===== config.mk =====
export PLATFORM = ihp-sg13g2
export DESIGN_NAME = fetch_exec_ctrl
export DESIGN_NICKNAME = d
export VERILOG_FILES = /design/src/rtl/fetch_exec_ctrl.sv
export SDC_FILE = /design/constraint.sdc
export NUM_CORES = 1
export LEC_CHECK = 0
export BUFFER_PORTS_ARGS = -buffer_cell sg13g2_buf_2
export CORE_AREA = 35 35 98 101
export DETAILED_ROUTE_END_ITERATION = 16
export DIE_AREA = 0 0 133 136
export PLACE_DENSITY = 0.66
export SLEW_MARGIN = 20
export SYNTH_ARGS = -nofsm -noshare
export SYNTH_HDL_FRONTEND = slang
export SYNTH_SLANG_ARGS = --single-unit

===== constraint.sdc =====
create_clock -name clk -period 0.9 [get_ports clk]
set_input_delay 0.09 -clock clk [delete_from_list [all_inputs] [get_ports clk]]
set_output_delay 0.09 -clock clk [all_outputs]
set_load 0.1 [all_outputs]

===== src/rtl/fetch_exec_ctrl.sv =====
// fetch_exec_ctrl
// Sequencing controller for the small processor datapath (program counter,
// address select, RAM and accumulator). Each instruction runs through a
// FETCH / DATA / WB sequence, and a run covers the whole RAM address space.
// In FETCH the RAM address is the program counter. In DATA it is the
// instruction word just fetched, and the word read there goes into the
// accumulator.
//
// Optional feature macro: SINGLE_STEP_EN
//   When defined, an input 'step' and a PAUSE state are added. After each
//   write-back the controller waits in PAUSE until 'step' (continue) or
//   'halt_req' (stop) is seen. If both arrive together, the halt wins.
//
// Parameters:
//   ADDR_W   RAM address width (pc, mem_addr)
//   DATA_W   RAM data width (ir, acc); must be >= ADDR_W
//   MEM_LAT  cycles the address is held before read data is sampled (1..7)
//
// Ports:
//   clk        rising-edge clock
//   reset      synchronous, active-high reset
//   start      begin or resume execution (only looked at in IDLE)
//   halt_req   stop after the current instruction (only looked at in WB)
//   step       continue from PAUSE (SINGLE_STEP_EN only)
//   mem_rdata  combinational RAM read data
//   mem_addr   RAM address
//   status     0 = fetch phase, 1 = data phase
//   pc         program counter
//   ir         instruction register
//   acc        accumulator
//   acc_load   high in the cycle whose closing edge loads acc
//   busy       high while an instruction is in progress
//   done       one-cycle pulse in the first IDLE cycle after a run ends
module fetch_exec_ctrl #(
  parameter int ADDR_W  = 2,
  parameter int DATA_W  = 2,
  parameter int MEM_LAT = 1
) (
  input  logic              clk,
  input  logic              reset,
  input  logic              start,
  input  logic              halt_req,
`ifdef SINGLE_STEP_EN
  input  logic              step,
`endif
  input  logic [DATA_W-1:0] mem_rdata,
  output logic [ADDR_W-1:0] mem_addr,
  output logic              status,
  output logic [ADDR_W-1:0] pc,
  output logic [DATA_W-1:0] ir,
  output logic [DATA_W-1:0] acc,
  output logic              acc_load,
  output logic              busy,
  output logic              done
);

  typedef enum logic [2:0] {
    S_IDLE,
    S_FETCH,
    S_DATA,
    S_WB
`ifdef SINGLE_STEP_EN
    ,S_PAUSE
`endif
  } state_t;

  // The final wait-counter value of a FETCH or DATA phase.
  localparam logic [2:0] WAIT_LAST = 3'(MEM_LAT - 1);

  state_t            state_q, state_d;
  logic [2:0]        wait_q, wait_d;
  logic [ADDR_W-1:0] pc_q, pc_d;
  logic [DATA_W-1:0] ir_q, ir_d;
  logic [DATA_W-1:0] acc_q, acc_d;
  logic [ADDR_W-1:0] mem_addr_q, mem_addr_d;
  logic              status_q, status_d;
  logic              acc_load_q, acc_load_d;
  logic              busy_q, busy_d;
  logic              done_q, done_d;

  // Next-state logic. All outputs are registered, so each output is
  // computed here from the state the machine is about to enter. The
  // registered value then matches the state shown in the same cycle.
  always_comb begin
    state_d = state_q;
    wait_d  = wait_q;
    pc_d    = pc_q;
    ir_d    = ir_q;
    acc_d   = acc_q;
    done_d  = 1'b0;

    case (state_q)
      S_IDLE: begin
        if (start) state_d = S_FETCH;
      end
      S_FETCH: begin
        if (wait_q == WAIT_LAST) begin
          ir_d    = mem_rdata;
          state_d = S_DATA;
        end else begin
          wait_d = wait_q + 3'd1;
        end
      end
      S_DATA: begin
        if (wait_q == WAIT_LAST) begin
          acc_d   = mem_rdata;
          state_d = S_WB;
        end else begin
          wait_d = wait_q + 3'd1;
        end
      end
      S_WB: begin
        pc_d = pc_q + ADDR_W'(1);
        // A pc wrap ends the program. A halt request also ends the run,
        // but pc is left pointing at the next instruction.
        if ((&pc_q) || halt_req) begin
          state_d = S_IDLE;
          done_d  = 1'b1;
        end else begin
`ifdef SINGLE_STEP_EN
          state_d = S_PAUSE;
`else
          state_d = S_FETCH;
`endif
        end
      end
`ifdef SINGLE_STEP_EN
      S_PAUSE: begin
        if (halt_req) begin
          state_d = S_IDLE;
          done_d  = 1'b1;
        end else if (step) begin
          state_d = S_FETCH;
        end
      end
`endif
      default: state_d = S_IDLE;
    endcase

    // Every phase counts its wait cycles from zero.
    if (state_d != state_q) wait_d = 3'd0;

    mem_addr_d = (state_d == S_DATA) ? ir_d[ADDR_W-1:0] : pc_d;
    status_d   = (state_d == S_DATA);
    acc_load_d = (state_d == S_DATA) && (wait_d == WAIT_LAST);
    busy_d     = (state_d != S_IDLE);
  end

  // State and output registers. Reset overrides everything, including an
  // instruction that is only partly done.
  always_ff @(posedge clk) begin
    if (reset) begin
      state_q    <= S_IDLE;
      wait_q     <= 3'd0;
      pc_q       <= '0;
      ir_q       <= '0;
      acc_q      <= '0;
      mem_addr_q <= '0;
      status_q   <= 1'b0;
      acc_load_q <= 1'b0;
      busy_q     <= 1'b0;
      done_q     <= 1'b0;
    end else begin
      state_q    <= state_d;
      wait_q     <= wait_d;
      pc_q       <= pc_d;
      ir_q       <= ir_d;
      acc_q      <= acc_d;
      mem_addr_q <= mem_addr_d;
      status_q   <= status_d;
      acc_load_q <= acc_load_d;
      busy_q     <= busy_d;
      done_q     <= done_d;
    end
  end

  assign mem_addr = mem_addr_q;
  assign status   = status_q;
  assign pc       = pc_q;
  assign ir       = ir_q;
  assign acc      = acc_q;
  assign acc_load = acc_load_q;
  assign busy     = busy_q;
  assign done     = done_q;

endmodule


===== ihp-sg13g2_excerpts/config.mk =====
# Excerpt of ihp-sg13g2/config.mk
# A value set with ?= is a default, which the design's own settings replace.
export DONT_USE_CELLS += \
sg13g2_lgcp_1 \
sg13g2_sighold \
sg13g2_slgcp_1 \
sg13g2_dfrbp_2
export IO_PLACER_V ?= Metal2
export IO_PLACER_H ?= Metal3
export CORE_MARGIN ?= 17.5
export PLACE_DENSITY ?= 0.65
export MIN_ROUTING_LAYER    ?= Metal2
export MAX_ROUTING_LAYER    ?= Metal5

===== ihp-sg13g2_excerpts/tech.lef =====
# Excerpt of ihp-sg13g2/lef/sg13g2_tech.lef
LAYER Metal2
  TYPE ROUTING ;
  DIRECTION VERTICAL ;
  PITCH 0.48 ;
  WIDTH 0.20 ;
END Metal2
LAYER Metal3
  TYPE ROUTING ;
  DIRECTION HORIZONTAL ;
  PITCH 0.42 ;
  WIDTH 0.20 ;
END Metal3
LAYER Metal4
  TYPE ROUTING ;
  DIRECTION VERTICAL ;
  PITCH 0.48 ;
  WIDTH 0.20 ;
END Metal4
LAYER Metal5
  TYPE ROUTING ;
  DIRECTION HORIZONTAL ;
  PITCH 0.42 ;
  WIDTH 0.20 ;
END Metal5
# Excerpt of ihp-sg13g2/lef/sg13g2_stdcell.lef
SITE CoreSite
  CLASS CORE ;
  SIZE 0.48 BY 3.78 ;
END CoreSite

===== ihp-sg13g2_excerpts/setRC.tcl =====
# Excerpt of ihp-sg13g2/setRC.tcl
# kohm/um and pF/um, for estimates until the routed wires are extracted.
set_layer_rc -layer Metal2 -resistance 2.53519E-03 -capacitance 1.69121E-04
set_layer_rc -layer Metal3 -resistance 1.54329E-03 -capacitance 1.82832E-04
set_layer_rc -layer Metal4 -resistance 6.31424E-04 -capacitance 1.66454E-04
set_layer_rc -layer Metal5 -resistance 6.84051E-04 -capacitance 8.57431E-05
set_wire_rc -signal -resistance 2.07259E-03 -capacitance 1.73072E-04
set_wire_rc -clock -resistance 2.48603E-03 -capacitance 1.44812E-04

===== ihp-sg13g2_excerpts/cells.lib =====
/* Parts of the Liberty data used for synthesis and timing (excerpt, values as in the source). It
   holds, for a selection of cell families, the type with the most instances after synthesis of the
   first run. Some cells of the worst setup path after layout of the first run are included. Delay
   tables are given for some arcs of that path, cut to the rows and columns near its slews and
   loads. Of an arc's conditions, only those that set its delay on the path are kept. The other
   tables are samples, cut to their first index points. Everything else is left out. */
/* ihp-sg13g2/lib/sg13g2_stdcell_typ_1p20V_25C.lib */
library (sg13g2_stdcell_typ_1p20V_25C) {
  delay_model : table_lookup;
  capacitive_load_unit (1,pf);
  leakage_power_unit : "1pW";
  time_unit : "1ns";
  voltage_unit : "1V";
  nom_temperature : 25;
  nom_voltage : 1.2;
  operating_conditions (sg13g2_stdcell_typ_1p20V_25C) {
    process : 1;
    temperature : 25;
    voltage : 1.2;
  }
  power_lut_template (POWER_7x7ds1) {
    variable_1 : input_transition_time;
    variable_2 : total_output_net_capacitance;
  }
  lu_table_template (TIMING_DELAY_7x7ds1) {
    variable_1 : input_net_transition;
    variable_2 : total_output_net_capacitance;
  }
  power_lut_template (passive_POWER_7x1ds1) {
    variable_1 : input_transition_time;
  }
  cell (sg13g2_buf_2) {
    area : 9.072;
    pin (X) {
      direction : "output";
      function : "A";
      timing () {
        related_pin : "A";
        timing_sense : positive_unate;
        timing_type : combinational;
        cell_rise (TIMING_DELAY_7x7ds1) {
          index_1 ("0.0186, 0.0966, 0.174");
          index_2 ("0.001, 0.0468");
          values ( \
            "0.0560683, 0.126202", \
            "0.0935084, 0.164723", \
            "0.117733, 0.190429" \
          );
        }
      }
    }
    pin (A) {
      direction : "input";
      capacitance : 0.00261926;
      rise_capacitance : 0.002663;
      fall_capacitance : 0.00257552;
    }
  }
  cell (sg13g2_dfrbpq_1) {
    area : 48.9888;
    cell_leakage_power : 510.516;
    pin (Q) {
      direction : "output";
      function : "IQ";
    }
    pin (CLK) {
      direction : "input";
      capacitance : 0.00276968;
      rise_capacitance : 0.00296935;
      fall_capacitance : 0.00253673;
      internal_power () {
        rise_power (passive_POWER_7x1ds1) {
          index_1 ("0.0186, 0.0966, 0.174");
          values ( \
            "0.0110468, 0.0106605, 0.0106869" \
          );
        }
      }
    }
    pin (D) {
      direction : "input";
      capacitance : 0.00141962;
      rise_capacitance : 0.00140953;
      fall_capacitance : 0.00142972;
    }
    pin (RESET_B) {
      direction : "input";
      capacitance : 0.00508666;
      rise_capacitance : 0.00509659;
      fall_capacitance : 0.00507838;
    }
    ff (IQ,IQN) {
      clear : "RESET_B'";
      clocked_on : "CLK";
      next_state : "D";
    }
  }
  cell (sg13g2_dfrbpq_2) {
    area : 50.8032;
    pin (Q) {
      direction : "output";
      function : "IQ";
      timing () {
        related_pin : "CLK";
        timing_sense : non_unate;
        timing_type : rising_edge;
        cell_fall (TIMING_DELAY_7x7ds1) {
          index_1 ("0.0186, 0.0966, 0.174");
          index_2 ("0.001, 0.0468");
          values ( \
            "0.166796, 0.229169", \
            "0.204373, 0.266674", \
            "0.229688, 0.291984" \
          );
        }
      }
    }
    pin (CLK) {
      direction : "input";
      capacitance : 0.00277906;
      rise_capacitance : 0.00297907;
      fall_capacitance : 0.00254571;
    }
    pin (D) {
      direction : "input";
      capacitance : 0.00142328;
      rise_capacitance : 0.00141333;
      fall_capacitance : 0.00143324;
    }
    pin (RESET_B) {
      direction : "input";
      capacitance : 0.00513072;
      rise_capacitance : 0.00514108;
      fall_capacitance : 0.00512209;
    }
    ff (IQ,IQN) {
      clear : "RESET_B'";
      clocked_on : "CLK";
      next_state : "D";
    }
  }
  cell (sg13g2_mux2_1) {
    area : 18.144;
    cell_leakage_power : 246.339;
    pin (X) {
      direction : "output";
      function : "(!S*A0)+(S*A1)";
      timing () {
        related_pin : "S";
        timing_sense : negative_unate;
        timing_type : combinational;
        when : "(A0 * !A1)";
        cell_rise (TIMING_DELAY_7x7ds1) {
          index_1 ("0.0186, 0.0966");
          index_2 ("0.001, 0.0234");
          values ( \
            "0.115562, 0.184804", \
            "0.148863, 0.218209" \
          );
        }
      }
      internal_power () {
        related_pin : "S";
        rise_power (POWER_7x7ds1) {
          index_1 ("0.0186, 0.0966");
          index_2 ("0.001, 0.0234");
          values ( \
            "0.00907677, 0.00945737", \
            "0.00898543, 0.00934673" \
          );
        }
      }
    }
    pin (A0) {
      direction : "input";
      capacitance : 0.00278055;
      rise_capacitance : 0.00282301;
      fall_capacitance : 0.00273808;
    }
    pin (A1) {
      direction : "input";
      capacitance : 0.00288461;
      rise_capacitance : 0.0029269;
      fall_capacitance : 0.00284232;
    }
    pin (S) {
      direction : "input";
      capacitance : 0.00505031;
      rise_capacitance : 0.00509659;
      fall_capacitance : 0.00500403;
    }
  }
  cell (sg13g2_nand2b_2) {
    area : 14.5152;
    pin (Y) {
      direction : "output";
      function : "!(!A_N*B)";
      timing () {
        related_pin : "B";
        timing_sense : negative_unate;
        timing_type : combinational;
        cell_fall (TIMING_DELAY_7x7ds1) {
          index_1 ("0.0186, 0.0966");
          index_2 ("0.001, 0.0468, 0.078");
          values ( \
            "0.0274965, 0.129096, 0.195818", \
            "0.0485484, 0.170376, 0.237851" \
          );
        }
      }
    }
    pin (A_N) {
      direction : "input";
      capacitance : 0.00219968;
      rise_capacitance : 0.00223209;
      fall_capacitance : 0.00216728;
    }
    pin (B) {
      direction : "input";
      capacitance : 0.00561566;
      rise_capacitance : 0.00570838;
      fall_capacitance : 0.00552294;
    }
  }
  cell (sg13g2_nor2b_2) {
    area : 12.7008;
    pin (Y) {
      direction : "output";
      function : "!(A+!B_N)";
      timing () {
        related_pin : "B_N";
        timing_sense : positive_unate;
        timing_type : combinational;
        cell_rise (TIMING_DELAY_7x7ds1) {
          index_1 ("0.0186, 0.0966, 0.174");
          index_2 ("0.001, 0.0468");
          values ( \
            "0.0785573, 0.213982", \
            "0.116584, 0.252127", \
            "0.14183, 0.278166" \
          );
        }
      }
    }
    pin (A) {
      direction : "input";
      capacitance : 0.00567165;
      rise_capacitance : 0.00582798;
      fall_capacitance : 0.00551533;
    }
    pin (B_N) {
      direction : "input";
      capacitance : 0.00268047;
      rise_capacitance : 0.00272502;
      fall_capacitance : 0.00263592;
    }
  }
  cell (sg13g2_nor3_1) {
    area : 9.072;
    cell_leakage_power : 95.0841;
    pin (Y) {
      direction : "output";
      function : "!(A+B+C)";
    }
    pin (A) {
      direction : "input";
      capacitance : 0.00301098;
      rise_capacitance : 0.00297013;
      fall_capacitance : 0.00305182;
    }
    pin (B) {
      direction : "input";
      capacitance : 0.00302226;
      rise_capacitance : 0.00301265;
      fall_capacitance : 0.00303188;
    }
    pin (C) {
      direction : "input";
      capacitance : 0.00289876;
      rise_capacitance : 0.00297618;
      fall_capacitance : 0.00282134;
    }
  }
  cell (sg13g2_nor3_2) {
    area : 16.3296;
    pin (Y) {
      direction : "output";
      function : "!(A+B+C)";
      timing () {
        related_pin : "A";
        timing_sense : negative_unate;
        timing_type : combinational;
        cell_rise (TIMING_DELAY_7x7ds1) {
          index_1 ("0.0186, 0.0966, 0.174");
          index_2 ("0.001, 0.0468, 0.078");
          values ( \
            "0.0698204, 0.274513, 0.411829", \
            "0.0948904, 0.301871, 0.439684", \
            "0.109775, 0.323608, 0.461461" \
          );
        }
      }
    }
    pin (A) {
      direction : "input";
      capacitance : 0.00575969;
      rise_capacitance : 0.00569391;
      fall_capacitance : 0.00582547;
    }
    pin (B) {
      direction : "input";
      capacitance : 0.0057518;
      rise_capacitance : 0.00575015;
      fall_capacitance : 0.00575344;
    }
    pin (C) {
      direction : "input";
      capacitance : 0.00557185;
      rise_capacitance : 0.00574315;
      fall_capacitance : 0.00540054;
    }
  }
}

Yosys cells after proc, flatten, opt, wreduce, memory -nomap -nowiden
Index checks and enable logic that the tools add are counted.
{ "totals": {"register_bits": 18, "in_bits": 6, "out_inout_bits": 12, "elab_cells": 41} }
{ "op_classes": {"addsub": 2, "eq_ne": 5, "mux": 13, "bitwise": 1, "reduce_logical": 10} }
{ "ops": {"columns": ["cell", "count"], "rows": [
  ["$mux 3", 6],
  ["$pmux 3 s4", 1],
  ["$eq 3x2->1 const B", 3],
  ["$logic_not 3->1", 3],
  ["$mux 2", 4],
  ["$reduce_and 2->1", 2],
  ["$reduce_or 2->1", 2],
  ["$add 3x1->3 const B", 1],
  ["$eq 3x1->1 const B", 1],
  ["$ne 3x3->1", 1],
  ["$reduce_bool 3->1", 1],
  ["$add 2x1->2 const B", 1],
  ["$mux 1", 2],
  ["$logic_and 1x1->1", 1],
  ["$logic_or 1x1->1", 1],
  ["$not 1->1", 1]
]} }

Logic depth before layout (Yosys ltp)
Gate-level depths: netlist of the first run.
{ "depth": {"ltp_word": 8, "mapped_depth": 5, "depth_no_buf": 4} }

Worst setup path after synthesis of the first run
No wires, ideal clock.
{ "synth_path": {"kind": "reg-to-reg", "from": "register pc_q[0], in the netlist pc[0]", "to": "register mem_addr_q[1], in the netlist mem_addr[1]", "setup_ps": 140, "arrival_ps": 971, "required_time_ps": 760, "path_slack_ps": -210, "stages_incl_launch_ff": 5, "n_path_buf": 0, "synth_period_minus_slack_ps": 1110, "path_cell_list": "dfrbpq_1 > nand3_1 > xor2_1 > and2_1 > nor4_1"} }
{ "synth_between": {"elab_chain_cells": 6, "word_cells_on_any_way": 8, "classes_between": "add/sub: 1; eq/ne: 1; mux: 4; reduce/logical: 2"} }
{ "synth_lines": {"columns": ["element", "line", "rtl"], "rows": [
  ["from (decl)", "72", "logic [ADDR_W-1:0] pc_q, pc_d;"],
  ["from (signal assigned)", "166", "pc_q <= pc_d;"],
  ["$reduce_and 2->1", "116", "if ((&pc_q) || halt_req) begin"],
  ["$logic_or 1x1->1", "116", null],
  ["$mux 1", "116", null],
  ["$pmux 3 s4", "92", "case (state_q)"],
  ["$eq 3x2->1", "143", "mem_addr_d = (state_d == S_DATA) ? ir_d[ADDR_W-1:0] : pc_d;"],
  ["$mux 2 (*)", "143", null],
  ["to (signal assigned)", "169", "mem_addr_q <= mem_addr_d;"],
  ["to (decl)", "75", "logic [ADDR_W-1:0] mem_addr_q, mem_addr_d;"]
]} }
Mark *: on every way between the ends. The rest lies on a longest branch, timed or not.
A chain may end at the register's enable or synchronous reset.

Worst setup path in the final report of the first run
{ "layout_path": {"from": "register wait_q[2]", "to": "register acc_q[0], in the netlist acc[0]"} }
{ "layout_between": {"elab_chain_cells": 2} }
{ "layout_lines": {"columns": ["element", "line", "rtl"], "rows": [
  ["from (decl)", "71", "logic [2:0] wait_q, wait_d;"],
  ["from (signal assigned)", "165", "wait_q <= wait_d;"],
  ["$logic_not 3->1", "105", "if (wait_q == WAIT_LAST) begin"],
  ["$reduce_and 2->1 (no line)", null, null],
  ["to (signal assigned)", "157", "acc_q <= '0;"],
  ["to (signal assigned)", "168", "acc_q <= acc_d;"],
  ["to (decl)", "74", "logic [DATA_W-1:0] acc_q, acc_d;"]
]} }
No other way between the ends.

Use of the excerpt's cells after synthesis of the first run
{ "synth_cells_by_type": {"columns": ["cell", "count", "total_area_um2"], "rows": [
  ["dfrbpq_1", 17, 832.8],
  ["nor3_1", 9, 81.6],
  ["mux2_1", 6, 108.9],
  ["nor3_2", 1, 16.3],
  ["nand2b_2", 1, 14.5],
  ["types not in the excerpt (20)", 59, 567.8],
  ["all cells", 93, 1622.0]
]} }

Worst setup path after layout of the first run, arc by arc
With extracted wires. A load is pins plus wire; the timer also models wire resistance, so a delay can differ from the table's value at that load.
{ "layout_launch": {"kind": "reg-to-reg", "launch_clk_at_ns": 0.1804} }
{ "layout_path_arcs": {"columns": ["cell", "arc", "edge_in_out", "input_wire_delay_ns", "input_transition_ns", "load_cap_pF", "arc_delay_ns"], "rows": [
  ["dfrbpq_2", "CLK -> Q", "rise -> fall", 0.0000, 0.0506, 0.0180, 0.2051],
  ["nor3_2", "A -> Y", "fall -> rise", 0.0005, 0.0404, 0.0185, 0.1553],
  ["buf_2", "A -> X", "rise -> rise", 0.0003, 0.1465, 0.0120, 0.1265],
  ["nand2b_2", "B -> Y", "rise -> fall", 0.0001, 0.0401, 0.0120, 0.0590],
  ["mux2_1", "S -> X", "fall -> rise", 0.0001, 0.0499, 0.0035, 0.1366],
  ["nor2b_2", "B_N -> Y", "rise -> rise", 0.0000, 0.0339, 0.0041, 0.0953]
]} }
{ "layout_capture": {"arrival_ns": 0.9592, "required_time_ns": 0.9665, "path_slack_ns": 0.0073} }

==> results of run 1 <==
power breakdown:
group | switching, W | internal [W] | total (W)
clock network | 0.000165 | 0.000120 | 0.000285
logic | 0.000214 | 0.000114 | 0.000328
registers | 0.0000161 | 0.00107 | 0.00109
total | 0.000395 | 0.00131 | 0.00170
worst paths after layout:
path | start | to | slack [ns] | depth (start not counted)
worst max-delay path | wait_q[2]$_SDFF_PP0_ | acc[0]$_SDFFE_PP0P_ | 0.007 | 5
worst min-delay path | reset | wait_q[1]$_SDFF_PP0_ | 0.08 | 2
worst max register to register | wait_q[2]$_SDFF_PP0_ | acc[0]$_SDFFE_PP0P_ | 0.007 | 5
worst min register to register | pc[0]$_SDFF_PP0_ | pc[0]$_SDFF_PP0_ | 0.36 | 2
metrics by stage:
| stage | instance area [um^2] | utilization | TNS (ns) |
|---|---|---|---|
| 2_1_floorplan | 1740 | - | -0.0337 |
| 3_3_place_gp | 1990 | 0.523 | -0.00275 |
| 3_5_place_dp | 1990 | 0.523 | -0.00758 |
| 4_1_cts | 2110 | 0.555 | 0 |
| 5_1_grt | 2160 | 0.568 | -0.205 |
| 6_report | 2160 | 0.568 | 0 |
sequential cells by signal, summed over array words and instances (netlist names):
register and cells:
acc_load 1, pc 2, status 1, busy 1, ir 2, done 1
acc 2, state_q 2, wait_q 3, mem_addr 2
placed cells by master, fill, tap and decap left out, types with 3 or more instances in the layout:
| cell type | instances |
|---|---|
| a21oi_1 | 4 |
| and2_1 | 3 |
| and3_1 | 3 |
| buf_1 | 19 |
| buf_2 | 29 |
| dfrbpq_1 | 10 |
| dfrbpq_2 | 7 |
| inv_1 | 7 |
| mux2_1 | 6 |
| nand2_1 | 3 |
| nand2b_2 | 3 |
| nor2_1 | 8 |
| nor2b_1 | 3 |
| nor3_1 | 9 |
| tiehi | 17 |
| xor2_1 | 4 |
layout make-up:
| type | count | area, um^2 | share of cell area |
|---|---|---|---|
| clock inverters | 3 | 16.3 | 0.00756 |
| clock buffers | 5 | 45.4 | 0.0210 |
| repair buffers | 43 | 356 | 0.165 |
| flip-flops and latches | 17 | 846 | 0.392 |
| tie cells | 17 | 123 | 0.0571 |
| multi-input cells | 67 | 751 | 0.348 |
| inverters | 4 | 21.8 | 0.0101 |
per-layer routing:
metal | GRT usage | part of all wire
Metal2 | 0.0652 | 0.58
Metal3 | 0.0375 | 0.41
Metal4 | 0 | 0.017
Metal5 | 0 | 0
cells by family after synthesis:
| family | Yosys count | synth area share |
|---|---|---|
| simple gates | 45 | 0.262 |
| flops | 17 | 0.513 |
| compound gates | 12 | 0.0760 |
| buf+inv | 8 | 0.0414 |
| mux | 6 | 0.0671 |
| xor+xnor | 4 | 0.0358 |
| other cells | 1 | 0.00447 |
worst reg2reg max path: stages (launching register included):
cell	delay [ns]
dfrbpq_2	0.21
nor3_2	0.16
buf_2	0.13
nand2b_2	0.06
mux2_1	0.14
nor2b_2	0.10
what timing repair did:
item	in CTS	in global routing
gates resized for setup	6	13
hold endpoints to repair	0	0
setup buffers	6	1
setup endpoints to repair	8	13
pin swaps	3	9
==> impl_results.md, run 1 <==
- Crit-path max FO: 4
- Routed len/inst: 20.4 um
- Port Buffers: 17
- Setup violators final: 0
- Hold Vio Cnt, Final: 0
- Crit Path Class: flip-flop to flip-flop
- Count leader, synth: dfrbpq_1
- Cell taking the most area after synthesis: dfrbpq_1
- Wl on Metal2: 1.84 mm
- Iteration-0 DRC Markers: 41
- Slew margin rel.: 0.912
- Commonest cells in the synthesized netlist: 17 x dfrbpq_1, 9 x nor2_1, 9 x nor3_1
- Critical path's top delay family: simple AND/OR/NAND/NOR gates
- Die ar.: 18,100 um^2
- N_taps: 0
- Maximum vdd drop: 6.83 mV
- Dpl cells: 141
- DP Worst Slack: -0.00458 ns
- Initial Utilization: 0.427
- Worst path max stage delay: 0.21 ns
- Ys Warns: 1
- Max Transition Viols Final: 0
- Slew @ Worst Pin: 0.221 ns
- Clk Latency, worst-skew pair: 0.18 ns
- Worst hold slack: 0.0795 ns
- Status: completed
- Max-fanout violation count: 0
- DPL Wire Length: 2.55 mm
- Clock Tree Buf Depth: 2
- Seq cells post-synth: 17
- Grt ovf: 0
- Post-route ant nets: 0
- Vias: 784
- Placeable Area: 3800 um^2
- GR Util All Layers: 0.0249
- Final min period: 0.893 ns
- Vias in the first global route: 790
- First-pass GRT wire length: 4.77 mm
- Synth cell types: 25
- Row count: 16
- Placer Congestion: 0.474
- Period Utilization, post-route: 0.992
- DRC errors left: 0
- Worst Path Buf+Inv: 1
- Area delta synth->final: 33.1%
- Critical path's slowest cell: dfrbpq_2
- Syn Area/Cell: 17.4 um^2
- Register area share after synthesis: 0.513
- Die W: 133 um
- IO Pins: 18
- Max frequency: 1120 MHz
- CP Cell Sequence: nor3_2 -> buf_2 -> nand2b_2 -> mux2_1 -> nor2b_2
- First drt pass iteration count: 4
- Largest net degree at the start of global routing: 9
- Top cells by area, synth: dfrbpq_1 51%, mux2_1 6.7%, nor3_1 5.0%
- Unrepaired setup endpoints after global routing: yes
- H-tree depth: 2
- Share of the synthesized area in the top cell type: 0.513
- Root Buffer: buf_2
- Post-synthesis instance total: 93
- CTS tree: built
- Tot Pwr: 0.00170 W
- WL final: 3.18 mm
- Share of cells above drive strength 1: 0.301
- Cell Pwr Density: 789 nW/um^2
- # diodes: 0
- Top FF cell, synth: dfrbpq_1
- Initial antenna violation count: 0
- Worst setup SP type: flip-flop
- CP Capture Type: flip-flop
- Final #Nets: 161
- Sink Count: 17
- Non-Filler Instances: 156
- Leak: 112 nW
- Clock skew: 0.00456 ns
- TritonCTS Buffers: 5
- Worst-path clk slew: 0.06 ns
- Hold-fix buffers at CTS: 0
- Cell area after synthesis: 1620 um^2
- Wire length on Metal3: 1.29 mm
- DR WL Metal4: 55 um
- Post-DR vias/cell: 5.03
- HP Class: input pin to flip-flop
- Max Cap Viol: 0
- Filler cells: 214
- Fin worst setup slack: 0.00727 ns
- Critical Path RT: 0.97 ns
- Arrival time worst endpoint: 0.96 ns
- Die Span Y: 136 um
Power figures use the tool's default switching activity.
==> run 2: changes to the inputs <==
- CORE_AREA: 35 35 98 101 -> 18 18 81 84
- DIE_AREA: 0 0 133 136 -> 0 0 99 102
==> run 2 against run 1 <==
Compared with the run above:
- clock skew up 0.0070 ns
- utilization fell by 2.5 points
- the flow now finishes with violations (negative setup slack)
- critical endpoint is now mem_addr[1]$_SDFF_PP0_
- die area decreased by 44%
- clock-buffer cell count is the same
- first-iteration DRC count grew 140%
==> impl_results.md, run 2 (synthesis results as in run 1) <==
- Critical Path RT: 0.95 ns (-0.02 ns)
- Hold Path Stages: 2 (unchanged)
- Vias in the first global route: 834 (+5.6%)
- Max Cap Viol: 0 (unchanged)
- Setup violators final: 2 (+2)
- Worst path max stage delay: 0.22 ns (about the same)
- Reg2reg path depth: 4 (-1)
- Commonest non-fill, non-tap cell in the layout: buf_2
- Cell Pwr Density: 793 nW/um^2 (+0.56%)
- Switching Power: 0.000416 W (+5.3%)
- First drt pass iteration count: 4 (unchanged)
- Post-DR vias/cell: 5.26 (+4.6%)
- Sw Ratio: 0.241 (+0.00901)
- Die ar.: 10,100 um^2 (-44%)
- DRC errors left: 0 (unchanged)
- Critical path's slowest cell: mux2_1
- Post-route ant nets: 0 (unchanged)
- Final min period: 0.920 ns (+0.0276 ns)
- Wire length on Metal3: 1.21 mm (-5.9%)
- Leak: 123 nW (+9.7%)
- Vias: 841 (+7.3%)
- Port Buffers: 17 (unchanged)
- First-pass GRT wire length: 5.38 mm (+13%)
- Wl on Metal2: 1.83 mm (-0.11%)
- Share of cells above drive strength 1: 0.281 (-0.0200)
- Slew @ Worst Pin: 0.216 ns (-0.00469 ns)
- CP Capture Type: flip-flop
- H-tree depth: 2 (unchanged)
- Hold_sp: reset
- Final instance area: 2180 um^2 (+0.84%)
- Hold endpoint: acc_load$_SDFF_PP0_
- Post-DP Area: 2010 um^2 (+1.3%)
- Die Span Y: 102 um (-25%)
- CTS tree: built
- Clock share of power: 0.176 (+0.008)
- HP Class: input pin to flip-flop
- Pint: 0.00131 W (+0.22%)
- Slew margin rel.: 0.914 (+0.00187)
- Hold-fix buffers at CTS: 0 (unchanged)
- Max frequency: 1090 MHz (-3.0%)
- Non-Filler Instances: 160 (+2.6%)
- WL final: 3.26 mm (+2.6%)
- Largest net degree at the start of global routing: 9 (unchanged)
- Unrepaired setup endpoints after global routing: yes
- Routed len/inst: 20.4 um (about the same)
- Comb pwr share: 0.193 (about the same)
- Crit Path Class: flip-flop to flip-flop
- TritonCTS Buffers: 5 (unchanged)
- Fin worst setup slack: -0.0203 ns (-0.0276 ns)
- Row count: 17 (+1)
- Hold Vio Cnt, Final: 0 (unchanged)
- Crit-path max FO: 4 (unchanged)
- Commonest non-fill, non-tap cells in the layout: 28 x buf_2, 24 x buf_1, 17 x tiehi, 10 x dfrbpq_1, 9 x nor3_1
- DPL Wire Length: 2.45 mm (-3.9%)
- # diodes: 0 (unchanged)
- Period Utilization, post-route: 1.02 (+0.0307)
- DR WL Metal4: 216 um (+290%)
- N_taps: 0 (unchanged)
- Clk Latency, worst-skew pair: 0.20 ns (+0.02 ns)
- Arrival time worst endpoint: 0.97 ns (about the same)
- Grt ovf: 0 (unchanged)
- Root Buffer: buf_2
- Tot Pwr: 0.00173 W (+1.4%)
- Worst-path clk slew: 0.06 ns (about the same)
- Die W: 99 um (-26%)
- RR Startpoint: wait_q[1]$_SDFF_PP0_
- Dpl cells: 144 (+2.1%)
- Setup TNS: -0.0281 ns (-0.0281 ns)
- Iteration-0 DRC Markers: 100 (+140%)
- GR Util All Layers: 0.0508 (+0.0259)
- Initial Utilization: 0.405 (-0.0220)
- Filler cells: 237 (+11%)
- Initial antenna violation count: 0 (unchanged)
- Maximum vdd drop: 5.74 mV (-16%)
- Register share of total power: 0.631 (-0.009)
- IO Pins: 18 (unchanged)
- Final #Nets: 165 (+2.5%)
- Placeable Area: 4010 um^2 (+5.4%)
- R2R Path End: mem_addr[1]$_SDFF_PP0_
- Max reg flops: 3 (unchanged)
- Status: finished with violations
- Worst setup SP type: flip-flop
- Sink Count: 17 (unchanged)
- Util after Layout: 0.543 (-0.0248)
- Clock skew: 0.0115 ns (+0.00698 ns)
- Clock Tree Buf Depth: 2 (unchanged)
- Area delta synth->final: 34.2%
- Failing checks: negative setup slack
- R2r setup slk: -0.02 ns (-0.03 ns)
- CP Cell Sequence: nor3_2 -> mux2_1 -> and2_1 -> nor4_1
- Max Transition Viols Final: 0 (unchanged)
- Largest register by flop count: wait_q
- Placer Congestion: 0.466 (-1.7%)
- Max-fanout violation count: 0 (unchanged)
==> run 2: cell types whose count changed in the layout (fill, tap and decap cells not counted), sizes merged <==
cell,delta
buf,+4
==> run 2: what timing repair did <==
item                                    CTS  global route
pin swaps                                 3             6
resized for setup                         8             8
setup buffers                             6             2
gates cloned                              0             0
endpoints found under the setup margin    7            13
==> run 2: layout make-up <==
type,count,area [um^2],area share
sequential,17,846,0.388
multi-input combinational,67,742,0.341
timing repair buffer,47,383,0.176
tie,17,123,0.0567
clock buffer,5,45.4,0.0208
inverter,4,21.8,0.0100
clock inverter,3,16.3,0.00750
==> run 2: metal layers <==
metal,share of wire,global-route usage
Metal5,0,0
Metal3,0.37,0.0728
Metal2,0.56,0.137
Metal4,0.066,0
==> run 2: stage by stage <==
step           setup WS, ns  hold WS, ns
2_1_floorplan       -0.0284        0.149
3_3_place_gp        0.00769        0.272
3_5_place_dp        -0.0154        0.277
4_1_cts            -0.00159       0.0695
5_1_grt             -0.0672       0.0630
6_report            -0.0203       0.0706
==> run 2: power groups by stage <==
stage / logic [W] / clock network, W / registers [W]
after floorplan: 0.000119 / 0 / 0.00121
after global placement: 0.000304 / 0 / 0.00110
after detailed placement: 0.000310 / 0 / 0.00110
after CTS: 0.000323 / 0.000314 / 0.00109
after global routing: 0.000358 / 0.000360 / 0.00109
final: 0.000333 / 0.000304 / 0.00109
==> run 2: how the worst max path moves through the flow <==
stage,startpoint,endpoint,slack (ns),depth (start not counted)
after floorplan,wait_q[0]$_SDFF_PP0_,mem_addr[1]$_SDFF_PP0_,-0.03,5
after global placement,state_q[1]$_SDFF_PP0_,ir[1]$_SDFF_PP0_,0.008,4
after detailed placement,wait_q[1]$_SDFF_PP0_,acc[1]$_SDFFE_PP0P_,-0.02,5
after CTS,wait_q[2]$_SDFF_PP0_,acc[1]$_SDFFE_PP0P_,-0.002,5
after global routing,wait_q[1]$_SDFF_PP0_,acc[1]$_SDFFE_PP0P_,-0.07,5
final,wait_q[1]$_SDFF_PP0_,mem_addr[1]$_SDFF_PP0_,-0.02,4
==> run 2: worst max-delay path, delay by kind of cell (launching register included) <==
kind | cells | cell delay [ns]
and+or+nand+nor | 3 | 0.35
DFF | 1 | 0.21
muxes | 1 | 0.22
==> run 3: changes to the inputs <==
- PLACE_DENSITY: 0.66 -> 0.63
- clock period: 0.9 -> 1 ns (I/O delays scaled with it)
==> run 3 against run 2 <==
Compared with the run above:
- the run now ends clean
- cell area fell by 6.3%
- non-clock buffer count shrank 15
- global-route usage down 0.65 points
- hold slack got worse by 0.0060 ns
- critical path depth did not move
- via count is 8.1% lower
- critical endpoint is now ir[1]$_SDFF_PP0_
==> impl_results.md, run 3 (synthesis results as in run 1) <==
- First-pass GRT wire length: 4.72 mm (-12%)
- Max Cap Viol: 0 (unchanged)
- Dpl cells: 137 (-4.9%)
- Share of cells above drive strength 1: 0.234 (-0.0468)
- # diodes: 0 (unchanged)
- First drt pass iteration count: 4 (unchanged)
- Hold endpoint: wait_q[1]$_SDFF_PP0_
- Setup TNS: 0 ns (+0.0281 ns)
- Critical path's top delay family: simple AND/OR/NAND/NOR gates
- Critical Path RT: 1.07 ns (+0.12 ns)
- Post-route ant nets: 0 (unchanged)
- DP Worst Slack: 0.0607 ns (+0.0762 ns)
- Routed len/inst: 20.6 um (+0.88%)
- WL final: 2.98 mm (-8.6%)
- Worst setup SP type: flip-flop
- CTS tree: built
- Largest net degree at the start of global routing: 9 (unchanged)
- Period Utilization, post-route: 0.967 (-0.0558)
- Worst Setup SP: wait_q[1]$_SDFF_PP0_
- Leak: 128 nW (+4.1%)
- Max reg flops: 3 (unchanged)
- Hold-fix buffers at CTS: 0 (unchanged)
- Vias: 773 (-8.1%)
- Clock skew: 0.0121 ns (+0.000603 ns)
- Row count: 17 (unchanged)
- Vias in the first global route: 780 (-6.5%)
- Crit-path max FO: 4 (unchanged)
- Status: completed
- Slew @ Worst Pin: 0.217 ns (+0.000202 ns)
- DRC errors left: 0 (unchanged)
- Final #Nets: 150 (-9.1%)
- Sink Count: 17 (unchanged)
- Arrival time worst endpoint: 1.04 ns (+0.07 ns)
- DPL Wire Length: 2.31 mm (-5.5%)
- Commonest non-fill, non-tap cell in the layout: buf_2
- Worst-path clk slew: 0.07 ns (about the same)
- Setup violators final: 0 (-2)
- Die ar.: 10,100 um^2 (unchanged)
- RR Startpoint: wait_q[1]$_SDFF_PP0_
- Commonest non-fill, non-tap cells in the layout: 27 x buf_2, 17 x tiehi, 15 x dfrbpq_1, 10 x buf_1
- CP Capture Type: flip-flop
- Max frequency: 1030 MHz (-4.8%)
- R2r setup slk: 0.03 ns (+0.05 ns)
- Placer Congestion: 0.461 (-1.2%)
- Util after Layout: 0.509 (-0.0339)
- Max Transition Viols Final: 0 (unchanged)
- Final instance area: 2040 um^2 (-6.3%)
- CP Cell Sequence: or3_1 -> or2_1 -> mux2_1 -> nor2b_1
- HP Class: input pin to flip-flop
- Hold_sp: reset
- Slew margin rel.: 0.914 (about the same)
- Placeable Area: 4010 um^2 (unchanged)
- Critical path's slowest cell: or3_1
- Fin worst setup slack: 0.0333 ns (+0.0536 ns)
- Post-DP Area: 1960 um^2 (-2.7%)
- Final min period: 0.967 ns (+0.0464 ns)
- Reg2reg path depth: 4 (unchanged)
- Max-fanout violation count: 0 (unchanged)
- Port Buffers: 17 (unchanged)
- Largest register by flop count: wait_q
- Worst Path Buf+Inv: 0 (unchanged)
- Cell Pwr Density: 746 nW/um^2 (-5.9%)
- Die W: 99 um (unchanged)
- Clk Latency, worst-skew pair: 0.20 ns (about the same)
- Worst path max stage delay: 0.21 ns (about the same)
- N_taps: 0 (unchanged)
- Maximum vdd drop: 4.49 mV (-22%)
- Non-Filler Instances: 145 (-9.4%)
- Area delta synth->final: 25.8%
- GR Util All Layers: 0.0443 (-0.00647)
- R2R Path End: ir[1]$_SDFF_PP0_
- Clock Tree Buf Depth: 2 (unchanged)
- Post-DR vias/cell: 5.33 (+1.4%)
- Iteration-0 DRC Markers: 89 (-11%)
- H-tree depth: 2 (unchanged)
- Hold Vio Cnt, Final: 0 (unchanged)
- Initial antenna violation count: 0 (unchanged)
- TritonCTS Buffers: 5 (unchanged)
- Root Buffer: buf_2
- Hold Path Stages: 2 (unchanged)
- Unrepaired setup endpoints after global routing: no
- Die Span Y: 102 um (unchanged)
- IO Pins: 18 (unchanged)
- Crit Path Class: flip-flop to flip-flop
- Filler cells: 250 (+5.5%)
- Initial Utilization: 0.405 (unchanged)
- Grt ovf: 0 (unchanged)
==> run 3: layout make-up <==
class | count | area (um^2) | share of cell area
flip-flops and latches | 17 | 836 | 0.410
clock inverters | 3 | 16.3 | 0.00800
tie cells | 17 | 123 | 0.0604
repair buffers | 32 | 272 | 0.133
multi-input cells | 67 | 726 | 0.356
clock buffers | 5 | 45.4 | 0.0222
inverters | 4 | 21.8 | 0.0107
==> run 3: metrics by stage <==
step	hold WS, ns	total power (W)
CTS	0.0622	0.00152
finish	0.0646	0.00152
global placement	0.278	0.00126
floorplan	0.159	0.00119
detailed placement	0.282	0.00126
global route	0.0503	0.00158
==> run 3: how the worst max path moves through the flow <==
stage                                       end  slack (ns)  cells after the start
after floorplan           state_q[0]$_SDFF_PP0_        0.02                      4
after global placement      acc[1]$_SDFFE_PP0P_        0.08                      4
after detailed placement    acc[1]$_SDFFE_PP0P_        0.06                      4
after CTS                   acc[1]$_SDFFE_PP0P_        0.01                      4
after global routing           ir[1]$_SDFF_PP0_      0.0004                      4
final                          ir[1]$_SDFF_PP0_        0.03                      4
==> run 3: metal layers <==
| metal | GRT usage | part of all wire | wire (um) | vias up |
|---|---|---|---|---|
| Metal2 | 0.127 | 0.61 | 1810 | 343 |
| Metal4 | 0 | 0.013 | 39 | 0 |
| Metal3 | 0.0576 | 0.38 | 1130 | 11 |
| Metal5 | 0 | 0 | 0 | - |
| Metal1 | - | - | - | 419 |
==> run 3: repair_timing <==
action / 4_1_cts / 5_1_grt
gates resized for setup: 0 / 7
setup buffers: 0 / 0
endpoints found under the setup margin: 0 / 8
==> run 3: power breakdown <==
| part | total, W | switching (W) | internal [W] |
|---|---|---|---|
| clock | 0.000268 | 0.000160 | 0.000108 |
| sequential | 0.000980 | 0.0000164 | 0.000964 |
| combinational | 0.000275 | 0.000184 | 0.0000918 |
| total | 0.00152 | 0.000359 | 0.00116 |
==> run 3: worst reg2reg max path, delay by kind of cell, from the launching register on <==
kind             cells  stage delay [ns]
multiplexers         1             0.16
flip-flops           1             0.20
AND/OR/NAND/NOR      3             0.48
